[src/rtl/prog_loader.sv]
// Boot-time stream loader: parses ID/count/address sections from a byte stream,
// assembles big-endian words, writes them to on-chip memories and gates the CPU reset.
module prog_loader #(
  parameter int DATA_W  = 32,
  parameter int ADDR_W  = 11,
  parameter int NUM_MEM = 2
) (
  input  logic               clk_in,
  input  logic               reset,
  input  logic [7:0]         s_data,
  input  logic               s_valid,
  output logic               s_ready,
  input  logic               reload,
  output logic [NUM_MEM-1:0] mem_we,
  output logic [ADDR_W-1:0]  mem_addr,
  output logic [DATA_W-1:0]  mem_wdata,
  output logic               cpu_reset,
  output logic               done,
  output logic               error,
  output logic [15:0]        words_written
);

  localparam int BYTES = DATA_W / 8;
  localparam int BC_W  = 4;

  typedef enum logic [2:0] {
    S_HDR_ID, S_CNT_H, S_CNT_L, S_ADDR_H, S_ADDR_L, S_DATA, S_DONE, S_ERR
  } state_t;

  state_t              state_q, state_d;
  logic [7:0]          id_q, id_d;
  logic [15:0]         cnt_q, cnt_d;
  logic [7:0]          addr_hi_q, addr_hi_d;
  logic [ADDR_W-1:0]   addr_q, addr_d;
  logic [BC_W-1:0]     bcnt_q, bcnt_d;
  logic [DATA_W-1:0]   word_q, word_d;
  logic                s_ready_q, s_ready_d;
  logic [NUM_MEM-1:0]  mem_we_q, mem_we_d;
  logic [ADDR_W-1:0]   mem_addr_q, mem_addr_d;
  logic [DATA_W-1:0]   mem_wdata_q, mem_wdata_d;
  logic                cpu_reset_q, cpu_reset_d;
  logic                done_q, done_d;
  logic                error_q, error_d;
  logic [15:0]         ww_q, ww_d;
  logic [DATA_W-1:0]   word_nxt;
  logic                accept;

  function automatic logic [DATA_W-1:0] shift_in(input logic [DATA_W-1:0] word,
                                                 input logic [7:0] b);
    return DATA_W'({word, b});
  endfunction

  function automatic logic id_valid(input logic [7:0] id);
    return {1'b0, id} < 9'(NUM_MEM);
  endfunction

  function automatic logic [NUM_MEM-1:0] id_onehot(input logic [7:0] id);
    return NUM_MEM'(1) << id;
  endfunction

  always_comb begin
    state_d     = state_q;
    id_d        = id_q;
    cnt_d       = cnt_q;
    addr_hi_d   = addr_hi_q;
    addr_d      = addr_q;
    bcnt_d      = bcnt_q;
    word_d      = word_q;
    mem_we_d    = '0;
    mem_addr_d  = mem_addr_q;
    mem_wdata_d = mem_wdata_q;
    cpu_reset_d = cpu_reset_q;
    done_d      = done_q;
    error_d     = error_q;
    ww_d        = ww_q;
    accept      = s_valid & s_ready_q;
    word_nxt    = shift_in(word_q, s_data);

    case (state_q)
      S_HDR_ID: if (accept) begin
        id_d = s_data;
        if (s_data == 8'hFF) begin
          state_d     = S_DONE;
          done_d      = 1'b1;
          cpu_reset_d = 1'b0;
        end else if (!id_valid(s_data)) begin
          state_d = S_ERR;
          error_d = 1'b1;
        end else begin
          state_d = S_CNT_H;
        end
      end
      S_CNT_H: if (accept) begin
        cnt_d   = {s_data, cnt_q[7:0]};
        state_d = S_CNT_L;
      end
      S_CNT_L: if (accept) begin
        cnt_d   = {cnt_q[15:8], s_data};
        state_d = S_ADDR_H;
      end
      S_ADDR_H: if (accept) begin
        addr_hi_d = s_data;
        state_d   = S_ADDR_L;
      end
      S_ADDR_L: if (accept) begin
        // Only the low ADDR_W bits of the 16-bit start address are meaningful.
        addr_d  = ADDR_W'({addr_hi_q, s_data});
        bcnt_d  = '0;
        state_d = (cnt_q == 16'd0) ? S_HDR_ID : S_DATA;
      end
      S_DATA: if (accept) begin
        if (bcnt_q == BC_W'(BYTES - 1)) begin
          mem_we_d    = id_onehot(id_q);
          mem_addr_d  = addr_q;
          mem_wdata_d = word_nxt;
          addr_d      = addr_q + ADDR_W'(1);
          cnt_d       = cnt_q - 16'd1;
          ww_d        = ww_q + 16'd1;
          bcnt_d      = '0;
          if (cnt_q == 16'd1) state_d = S_HDR_ID;
        end else begin
          word_d = word_nxt;
          bcnt_d = bcnt_q + BC_W'(1);
        end
      end
      S_DONE: if (reload) begin
        state_d     = S_HDR_ID;
        done_d      = 1'b0;
        cpu_reset_d = 1'b1;
        ww_d        = '0;
      end
      S_ERR: ;
      default: state_d = S_ERR;
    endcase

    s_ready_d = (state_d != S_DONE) && (state_d != S_ERR);
  end

  always_ff @(posedge clk_in or negedge reset) begin
    if (!reset) begin
      state_q     <= S_HDR_ID;
      id_q        <= '0;
      cnt_q       <= '0;
      addr_hi_q   <= '0;
      addr_q      <= '0;
      bcnt_q      <= '0;
      s_ready_q   <= 1'b0;
      mem_we_q    <= '0;
      mem_addr_q  <= '0;
      mem_wdata_q <= '0;
      cpu_reset_q <= 1'b1;
      done_q      <= 1'b0;
      error_q     <= 1'b0;
      ww_q        <= '0;
    end else begin
      state_q     <= state_d;
      id_q        <= id_d;
      cnt_q       <= cnt_d;
      addr_hi_q   <= addr_hi_d;
      addr_q      <= addr_d;
      bcnt_q      <= bcnt_d;
      s_ready_q   <= s_ready_d;
      mem_we_q    <= mem_we_d;
      mem_addr_q  <= mem_addr_d;
      mem_wdata_q <= mem_wdata_d;
      cpu_reset_q <= cpu_reset_d;
      done_q      <= done_d;
      error_q     <= error_d;
      ww_q        <= ww_d;
    end
  end

  // Assembly register is pure data; a reset clears bcnt_q so stale bytes shift out.
  always_ff @(posedge clk_in) begin
    word_q <= word_d;
  end

  assign s_ready       = s_ready_q;
  assign mem_we        = mem_we_q;
  assign mem_addr      = mem_addr_q;
  assign mem_wdata     = mem_wdata_q;
  assign cpu_reset     = cpu_reset_q;
  assign done          = done_q;
  assign error         = error_q;
  assign words_written = ww_q;

endmodule

[config.mk]
export PLATFORM = asap7
export DESIGN_NAME = prog_loader
export DESIGN_NICKNAME = d
export VERILOG_FILES = /design/src/rtl/prog_loader.sv
export SDC_FILE = /design/constraint.sdc
export NUM_CORES = 1
export LEC_CHECK = 0
export ABC_AREA = 1
export ABC_CLOCK_PERIOD_IN_PS = 729
export BUFFER_PORTS_ARGS = -buffer_cell BUFx2_ASAP7_75t_R
export CAP_MARGIN = 40
export CORE_MARGIN = 1.2
export CORE_UTILIZATION = 31
export CORNER = WC
export CTS_CLUSTER_DIAMETER = 8
export DETAILED_ROUTE_END_ITERATION = 8
export SYNTH_ARGS = -nofsm -noshare
export SYNTH_HDL_FRONTEND = slang
export SYNTH_SLANG_ARGS = --single-unit
export TNS_END_PERCENT = 50
[constraint.sdc]
# times in ps, capacitances in fF
create_clock -name clk_in -period 729 [get_ports clk_in]
set_input_delay 182.25 -clock clk_in [delete_from_list [all_inputs] [get_ports clk_in]]
set_output_delay 182.25 -clock clk_in [all_outputs]
set_load 2 [all_outputs]
==> results by group, run 1 <==
Run status
  – Outcome: finished clean

Power and ir drop
  – Clk network pwr share: 22.9%
  – Static leakage: 1240 nW
  – Psw: 299 uW
  – VDD IR-drop max: 1.74 mV
  – Sequential share of power: 37.9%
  – Switching Fraction: 38.1%
  – Pwr dens: 6530 nW/um^2
  – Share of total power in combinational logic: 39.2%
  – Internal Power: 486 uW

Logic synthesis
  – FF+latch count, synth: 134
  – Post-synthesis cell area: 103 sq um
  – Synth warn: 1
  – Post-synthesis sequential area ratio: 47.5%
  – Mean area per synthesized cell: 0.135 sq um
  – Unique masters post-synth: 38
  – Syn Inst Count: 762

Drt
  – DRT antenna net count: 0
  – TritonRoute pass-1 iters: 4
  – DRC viols: 0
  – Initial DRC count: 173
  – Vias per cell: 6.27
  – Vias: 6811
  – Wire length per cell: 1.93 microns
  – DRT Wirelength: 2090 microns

Worst setup path
  – Flop2flop setup slack: 176 ps
  – Crit path largest cell delay: 133 ps
  – Slowest CP cell: DFFASRHQNx1
  – Worst Path Arrival: 643 ps
  – Crit Path Category: register to register
  – Buf/Inv on CP: 2
  – Crit-path cells: NAND2x2, NOR2x2, INVx3, NOR2x2, INVx2, NAND2x2, NOR2x1, AND2x2, AO21x1
  – Critical Path Source: state_q[1]$_DFF_PN0_
  – Critical Path RT: 819 ps
  – Crit-path max FO: 14
  – CP Launch Type: register
  – RR Startpoint: state_q[1]$_DFF_PN0_
  – Largest delay share family, worst path: simple AND/OR/NAND/NOR gates
  – Setup crit end kind: register

Cells and area
  – Fillers: 1619
  – Area grow syn2layout: 17.5%
  – Most common cell after layout, fill and taps aside: INVx1
  – Final net count: 955
  – Final core utilization: 37.4%
  – Share of cells above drive strength 1: 19.5%
  – Most frequent cells in the layout: INVx1, DFFASRHQNx1, TIEHIx1, NOR2x1, AO21x1
  – Post-route cell area: 120 sq um
  – Antenna diode count: 0

CTS
  – Worst-path clk slew: 23 ps
  – Worst-skew pair later-pin latency: 125 ps
  – H-tree levels: 4
  – Count of hold-fix buffers inserted at cts: 0
  – Post-CTS sizing: 0
  – TritonCTS Sinks: 134
  – Clock tree buffer depth: 2
  – Cts bufs inserted: 17
  – Root Driver: BUFx4
  – Post-CTS setup buffers: 0
  – CTS tree: built

Die
  – Core area: 322 sq um
  – Chip Height: 20.6 microns
  – Site row count: 66
  – I/O pin cnt: 77
  – DIE AREA: 424 sq um
  – Initial Util: 31.8%
  – Chip width: 20.6 microns

STA
  – Crit path time final: 553 ps
  – Pins Over Slew Limit: 0
  – TNS Setup: 0 ps
  – Crit share post-route: 75.8%
  – Final Skew: 7.85 ps
  – Unrepaired setup endpoints after global routing: no
  – Slew headroom: 20.0%
  – # setup viols final: 0
  – Worst slew pin tran: 256 ps
  – Fin. Hold Viols: 0
  – Max Freq: 1810 MHz

Flow run
  – Max capacitance violation total: 0

Worst hold path
  – Hold WC Path Type: input pin to asynchronous set/reset pin

Global route
  – First-pass GRT wire length: 3310 microns
  – Vias in the first global route: 6169
  – GRT Residual Overflow: 0
  – Global Route Usage Sum: 6.06%
  – Largest net degree at the start of global routing: 66

Placement
  – Post-DP HPWL: 1510 microns
  – Cell Area, Placed: 115 sq um
  – Routability cong.: 0.536
  – PortBufs: 76
[per-stage QoR]
stage / hold WS (ps) / instances / power, mW / setup slack [ps]
after CTS: 83.9 / 1087 / 0.792 / 176
final: 77.0 / 1087 / 0.786 / 176
after detailed placement: 83.1 / 1056 / 0.612 / 153
after global routing: 86.7 / 1087 / 0.819 / 158
after global placement: 82.3 / 1056 / 0.611 / 159
after floorplan: 77.6 / 871 / 0.556 / 224
[logic make-up after synthesis]
family	after synthesis	synth area share, %
AOI/OAI and AO/OA	189	18.9
buffers and inverters	164	8.21
xor gates and xnor gates	4	0.626
and+or+nand+nor	270	24.8
DFF	134	47.5
other	1	0.0427
[Yosys cell counts, drive strengths merged]
| library cell | instances | share of area, % |
|---|---|---|
| AND2 | 21 | 2.0 |
| AND3 | 41 | 3.5 |
| AND4 | 6 | 0.60 |
| AND5 | 1 | 0.11 |
| AO21 | 99 | 8.4 |
| AO22 | 3 | 0.38 |
| AO32 | 4 | 0.46 |
| AOI21 | 20 | 2.3 |
| AOI211 | 3 | 0.51 |
| AOI22 | 4 | 0.57 |
| AOI221 | 1 | 0.20 |
| BUF | 28 | 2.1 |
| DFFASRHQN | 110 | 41 |
| DFFHQN | 24 | 6.8 |
| INV | 136 | 6.1 |
| NAND2 | 63 | 5.5 |
| NAND3 | 7 | 1.1 |
| NOR2 | 109 | 9.8 |
| NOR3 | 4 | 0.63 |
| OA21 | 23 | 2.3 |
| OA211 | 2 | 0.23 |
| OA22 | 1 | 0.14 |
| OAI21 | 27 | 3.1 |
| OAI22 | 2 | 0.28 |
| OR2 | 2 | 0.17 |
| OR3 | 14 | 1.2 |
| OR4 | 2 | 0.20 |
| TIEHI | 1 | 0.043 |
| XOR2 | 4 | 0.63 |
[worst register-to-register path, delay by kind of cell, from the launching register on]
kind | cells | stage delay [ps]
flops | 1 | 133
simple gates | 6 | 303
compound gates | 1 | 23
buf+inv | 2 | 59
[routing by layer]
metal / vias up / routed length, microns / global-route usage, %
M7: - / 0 / 0
M6: 0 / 0 / 0
M5: 0 / 51 / 1.54
M4: 55 / 162 / 2.42
M3: 276 / 973 / 11.4
M2: 3798 / 905 / 14.3
M1: 2682 / - / -
[registers in the layout, summed over array words and instances, names as in the netlist]
register       flops
addr_hi_q          3
bcnt_q             4
done               1
state_q            3
mem_we             2
id_q               8
words_written     16
cpu_reset          1
s_ready            1
mem_addr          11
cnt_q             16
mem_wdata         32
word_q            24
error              1
addr_q            11
[path summary, 6_finish.rpt]
kind,to,cells after the start
worst max-delay path,cnt_q[1]$_DFFE_PN0P_,9
worst min-delay path,words_written[15]$_DFFE_PN0P_,1
worst max register to register,cnt_q[1]$_DFFE_PN0P_,9
worst min register to register,error$_DFFE_PN0P_,1
max in group asynchronous,mem_wdata[8]$_DFFE_PN0P_,2
min in group clk_in,error$_DFFE_PN0P_,1
[final cells by class]
class                           count  area (sq um)  share of cell area [%]
Tie cell                          110          4.81                    4.00
Sequential cell                   134          48.7                    40.4
Clock inverter                      9         0.787                   0.654
Tap cell                          132          3.85                    3.20
Clock buffer                       22          4.58                    3.80
Timing Repair Buffer               81          6.09                    5.06
Inverter                          136          6.24                    5.18
Multi-Input combinational cell    463          45.4                    37.7
[power groups by stage]
| stage | Combinational [mW] | Sequential, mW | Clock [mW] |
|---|---|---|---|
| floorplan | 0.263 | 0.293 | 0 |
| global placement | 0.309 | 0.303 | 0 |
| detailed placement | 0.310 | 0.302 | 0 |
| CTS | 0.311 | 0.299 | 0.182 |
| global route | 0.328 | 0.303 | 0.189 |
| finish | 0.308 | 0.298 | 0.180 |
Power figures use the tool's default switching activity.
==> inputs of run 2 (changes only) <==
Settings changed: ABC_AREA 1 to 0, ABC_CLOCK_PERIOD_IN_PS 729 to 555.
Clock period 729 ps to 555 ps, I/O delays scaled along.
==> run 2 against run 1 <==
- die area down 3.5%
- synthesized cell count shrank 9.4%
- routed wire length is 0.48% higher
- cell area fell by 2.6%
- hold slack worse by 55 ps
- area after synthesis is 4.0% lower
- sequential share of layout area grew 1.1 points
- critical path depth fell by 2
==> results by group, run 2 <==
Worst hold path
  – Hold WC Path Type: input pin to asynchronous set/reset pin

Logic synthesis
  – Unique masters post-synth: 38
  – Synth cell count leaders: DFFASRHQNx1, INVx1, OA21x2
  – Post-synth top area share: 42.4%
  – Syn Inst Count: 690
  – Top_reg_cell synth: DFFASRHQNx1
  – Area leader, netlist: DFFASRHQNx1
  – Post-synthesis sequential area ratio: 49.5%
  – FF+latch count, synth: 134
  – Mean area per synthesized cell: 0.143 sq um
  – Synth warn: 1
  – Count leader, synth: DFFASRHQNx1
  – FFs w/ async S/R, synth: 82.1%
  – Top cells by area, synth: DFFASRHQNx1, DFFHQNx1, OA21x2
  – Post-synthesis cell area: 98.4 sq um

Drt
  – Wire length per cell: 2.08 microns
  – Routed wl M3: 1000 microns
  – DR top layer: M5
  – M4 WL: 163 microns
  – Vias per cell: 6.82
  – DRT Wirelength: 2100 microns
  – Vias: 6897
  – DRT antenna net count: 0
  – DRC viols: 0
  – M2 Wirelength: 883 microns
  – Initial DRC count: 202
  – TritonRoute pass-1 iters: 4

Global route
  – Largest net degree at the start of global routing: 38
  – First-pass GRT wire length: 3270 microns
  – Vias in the first global route: 6101
  – GRT Residual Overflow: 0
  – Global Route Usage Sum: 6.27%

Worst setup path
  – Crit Path Category: register to register
  – Crit-path max FO: 24
  – Worst Path Arrival: 600 ps
  – Reg2reg path depth: 7
  – RR Startpoint: state_q[1]$_DFF_PN0_
  – R2r endpoint: mem_wdata[13]$_DFFE_PN0P_
  – Setup crit end kind: register
  – CP Launch Type: register
  – Flop2flop setup slack: 47 ps
  – Critical Path RT: 646 ps

STA
  – Worst slew pin tran: 159 ps
  – Hold slack: 22.4 ps
  – Unrepaired setup endpoints after global routing: no
  – TNS Setup: 0 ps
  – Crit share post-route: 91.6%
  – Pins Over Slew Limit: 0
  – Fin. Hold Viols: 0
  – Final Skew: 8.21 ps
  – Slew headroom: 50.3%
  – Crit path time final: 508 ps
  – # setup viols final: 0
  – Max Freq: 1970 MHz

CTS
  – Cts bufs inserted: 17
  – TritonCTS Sinks: 134
  – Post-CTS sizing: 0
  – H-tree levels: 4
  – Count of hold-fix buffers inserted at cts: 0
  – CTS tree: built
  – Worst-skew pair later-pin latency: 124 ps
  – Post-CTS setup buffers: 0
  – Worst-path clk slew: 24 ps
  – Root Driver: BUFx4
  – Clock tree buffer depth: 2

Run status
  – Outcome: finished clean

Die
  – Chip Height: 20.2 microns
  – I/O pin cnt: 77
  – Chip width: 20.2 microns
  – Site row count: 65
  – Initial Util: 31.6%
  – DIE AREA: 409 sq um
  – Core area: 312 sq um

Cells and area
  – Most frequent cells in the layout: DFFASRHQNx1, TIEHIx1, INVx1, BUFx2, OA21x2
  – Share of cells above drive strength 1: 28.4%
  – Final core utilization: 37.6%
  – Area grow syn2layout: 19.2%
  – Post-route cell area: 117 sq um
  – Max reg flops: 32
  – Final net count: 880
  – Antenna diode count: 0

Power and ir drop
  – VDD IR-drop max: 1.93 mV
  – Power Total: 892 uW
  – Static leakage: 1200 nW
  – Pwr dens: 7600 nW/um^2

Placement
  – Cell Area, Placed: 111 sq um
  – Post-DP HPWL: 1500 microns
  – Routability cong.: 0.556
  – PortBufs: 76

Flow run
  – Max capacitance violation total: 0
==> run 2: changes by cell type after synthesis, moves of 8 or more <==
cell	previous run	this run
AND2x2	18	40
AND3x1	41	21
AO21x1	99	55
AO32x1	4	17
BUFx2	23	33
BUFx3	4	15
INVx1	126	94
NAND2x1	60	39
NOR2x1	101	26
NOR2x2	8	0
OA21x2	23	57
OR3x1	14	26
OR4x1	2	13
==> run 2: worst max path at each step <==
stage,from,to,slack (ps),depth (start not counted)
after floorplan,s_valid,words_written[12]$_DFFE_PN0P_,106,6
final,state_q[1]$_DFF_PN0_,mem_wdata[13]$_DFFE_PN0P_,47,7
after global routing,state_q[1]$_DFF_PN0_,mem_wdata[13]$_DFFE_PN0P_,32,7
after global placement,s_valid,mem_wdata[27]$_DFFE_PN0P_,31,7
after detailed placement,s_valid,mem_wdata[30]$_DFFE_PN0P_,24,7
after CTS,state_q[1]$_DFF_PN0_,mem_wdata[13]$_DFFE_PN0P_,56,7
==> run 2: per-layer routing <==
layer  vias up  global-route usage (%)
M7           -                       0
M6           0                       0
M5           0                    1.49
M4          45                    1.86
M3         337                    12.0
M2        3933                    15.3
M1        2582                       -
==> run 2: through the flow <==
| step | cells | setup slack [ps] |
|---|---|---|
| after floorplan | 799 | 106 |
| after global placement | 979 | 30.9 |
| after detailed placement | 979 | 23.9 |
| after CTS | 1011 | 55.8 |
| after global routing | 1011 | 31.7 |
| final | 1011 | 46.5 |
==> run 2: worst max-delay path: stages (launching register included) <==
cell and delay (ps):
DFFASRHQNx1 93, INVx1 45, OR3x2 94, NOR2x1 56
BUFx6f 47, BUFx5 63, NAND2x1 26, OA21x2 34
==> run 2: where the power goes <==
part	leakage (nW)	switching, mW	total, mW	internal [mW]
Sequential	346	0.0454	0.351	0.305
Clock	132	0.0987	0.275	0.176
Combinational	726	0.135	0.266	0.130
==> run 2: kinds of logic (layout without fill, tap and decap cells) <==
kind of cell,after synthesis,after routing,synth area share (%)
AO/OA/AOI/OAI,202,202,22.3
buffers and inverters,145,227,8.19
flip-flops,134,134,49.5
XOR/XNOR,8,8,1.36
AND/OR/NAND/NOR,200,200,18.7
other,1,110,0.0445
==> run 2: final cells by class <==
type	count	area (sq um)
tie cells	110	4.81
multi-input cells	410	41.6
clock inverters	7	0.962
clock buffers	25	5.67
flip-flops and latches	134	48.7
inverters	96	4.23
repair buffers	99	7.55
fillers	1540	194
well taps	130	3.79
==> inputs of run 3 (changes only) <==
Settings changed: ABC_CLOCK_PERIOD_IN_PS 555 to 637, CORE_UTILIZATION 31 to 45, PLACE_DENSITY from default to 0.65.
Clock period 555 ps to 637 ps, I/O delays scaled along.
==> run 3 against run 2 <==
- critical path depth fell by 2
- clock skew fell by 0.098 ps
- sequential power fell by 13%
- cell area fell by 1.7%
- hold slack improved by 38 ps
- die area fell by 28%
- final cell count fell by 2.6%
- critical path type unchanged
- critical endpoint is now cnt_q[13]$_DFFE_PN0P_
==> results by group, run 3 (synthesized netlist as in run 2, its figures left out) <==
CTS
  – TritonCTS Sinks: 134
  – Cts bufs inserted: 17
  – Root Driver: BUFx4
  – H-tree levels: 4
  – Count of hold-fix buffers inserted at cts: 0
  – Worst-skew pair later-pin latency: 123 ps
  – Post-CTS setup buffers: 0
  – CTS tree: built
  – Clock tree buffer depth: 2
  – Worst-path clk slew: 24 ps
  – Post-CTS sizing: 0

Worst setup path
  – Setup crit end kind: register
  – Crit-path most repeated cell: OA21x2
  – Critical Path RT: 725 ps
  – Crit path largest cell delay: 133 ps
  – CP Launch Type: register
  – Reg2reg path depth: 5
  – Slowest CP cell: DFFASRHQNx1
  – RR Startpoint: state_q[0]$_DFF_PN0_
  – Largest delay share family, worst path: compound AO/OA/AOI/OAI gates
  – Worst Path Arrival: 618 ps
  – Crit-path cells: OR3x2, BUFx2, OA21x2, OA21x2, OA21x2
  – Crit Path Category: register to register
  – R2r endpoint: cnt_q[13]$_DFFE_PN0P_
  – Flop2flop setup slack: 107 ps
  – Crit-path max FO: 26
  – Buf/Inv on CP: 1

Die
  – Initial Util: 45.8%
  – Chip width: 17.2 microns
  – DIE AREA: 295 sq um
  – Chip Height: 17.2 microns
  – Site row count: 54
  – Core area: 215 sq um
  – I/O pin cnt: 77

Global route
  – Largest net degree at the start of global routing: 51
  – Global Route Usage Sum: 8.25%
  – GRT Residual Overflow: 0
  – First-pass GRT wire length: 3220 microns
  – Vias in the first global route: 6555

STA
  – Final Skew: 8.11 ps
  – Slew headroom: 37.7%
  – # setup viols final: 0
  – Crit share post-route: 83.2%
  – Pins Over Slew Limit: 0
  – Max Freq: 1890 MHz
  – Worst slew pin tran: 199 ps
  – Unrepaired setup endpoints after global routing: no
  – TNS Setup: 0 ps
  – Hold slack: 60.5 ps
  – Fin. Hold Viols: 0
  – Crit path time final: 530 ps

Placement
  – PortBufs: 76
  – Post-DP HPWL: 1470 microns
  – Cell Area, Placed: 110 sq um
  – Routability cong.: 0.582

Drt
  – DRT Wirelength: 1990 microns
  – Wire length per cell: 2.02 microns
  – TritonRoute pass-1 iters: 4
  – DRT antenna net count: 0
  – Vias: 6843
  – Initial DRC count: 172
  – DRC viols: 0
  – Vias per cell: 6.95

Flow run
  – Max capacitance violation total: 0

Power and ir drop
  – Pwr dens: 6380 nW/um^2
  – Static leakage: 1170 nW
  – VDD IR-drop max: 2.13 mV

Cells and area
  – Final net count: 876
  – Register area: 48.7 sq um
  – Most frequent cells in the layout: DFFASRHQNx1, TIEHIx1, INVx1, BUFx2, OA21x2
  – Fillers: 1130
  – Max reg flops: 32
  – Footprint of the multi-input gates: 41.6 sq um
  – Share of cells above drive strength 1: 28.1%
  – Area grow syn2layout: 17.2%
  – Antenna diode count: 0
  – Post-route cell area: 115 sq um

Run status
  – Outcome: finished clean

Worst hold path
  – Hold WC Path Type: input pin to asynchronous set/reset pin
run 3: worst register-to-register path, stage by stage (launching register included):
cell	delay, ps
DFFASRHQNx1	133
OR3x2	110
BUFx2	96
OA21x2	80
OA21x2	45
OA21x2	32
run 3: stage by stage:
step	utilization, %	total power, mW	setup slack, ps	std cells
5_1_grt	53.7	0.764	92.8	985
6_report	53.7	0.736	107	985
2_1_floorplan	-	0.479	167	799
3_3_place_gp	51.0	0.539	79.7	953
3_5_place_dp	51.0	0.543	74.9	953
4_1_cts	53.7	0.742	109	985
run 3: how the worst max path moves through the flow:
stage / start / end / slack, ps / depth (start not counted)
2_1_floorplan: s_valid / words_written[12]$_DFFE_PN0P_ / 167 / 6
3_3_place_gp: s_valid / mem_wdata[28]$_DFFE_PN0P_ / 80 / 7
3_5_place_dp: s_valid / mem_wdata[27]$_DFFE_PN0P_ / 75 / 7
4_1_cts: state_q[0]$_DFF_PN0_ / cnt_q[13]$_DFFE_PN0P_ / 109 / 5
5_1_grt: state_q[1]$_DFF_PN0_ / cnt_q[13]$_DFFE_PN0P_ / 93 / 6
6_report: state_q[0]$_DFF_PN0_ / cnt_q[13]$_DFFE_PN0P_ / 107 / 5
run 3: layout make-up:
class,count,share of cell area [%]
clock buffers,22,3.74
multi-input cells,410,36.1
clock inverters,10,1.23
well taps,108,2.73
inverters,96,3.66
repair buffers,95,6.20
tie cells,110,4.17
flip-flops and latches,134,42.2
run 3: where the power goes:
| part | total [mW] | internal, mW | leakage (nW) | switching [mW] |
|---|---|---|---|---|
| sequential | 0.307 | 0.266 | 346 | 0.0407 |
| clock | 0.201 | 0.117 | 105 | 0.0842 |
| combinational | 0.228 | 0.112 | 715 | 0.115 |
run 3: metal layers:
layer	global-route usage (%)	routed length (microns)	up-vias
M4	2.07	157	60
M7	0	0	-
M2	18.5	743	3790
M5	2.07	51	0
M1	-	-	2575
M3	17.5	1040	418
M6	0	0	0
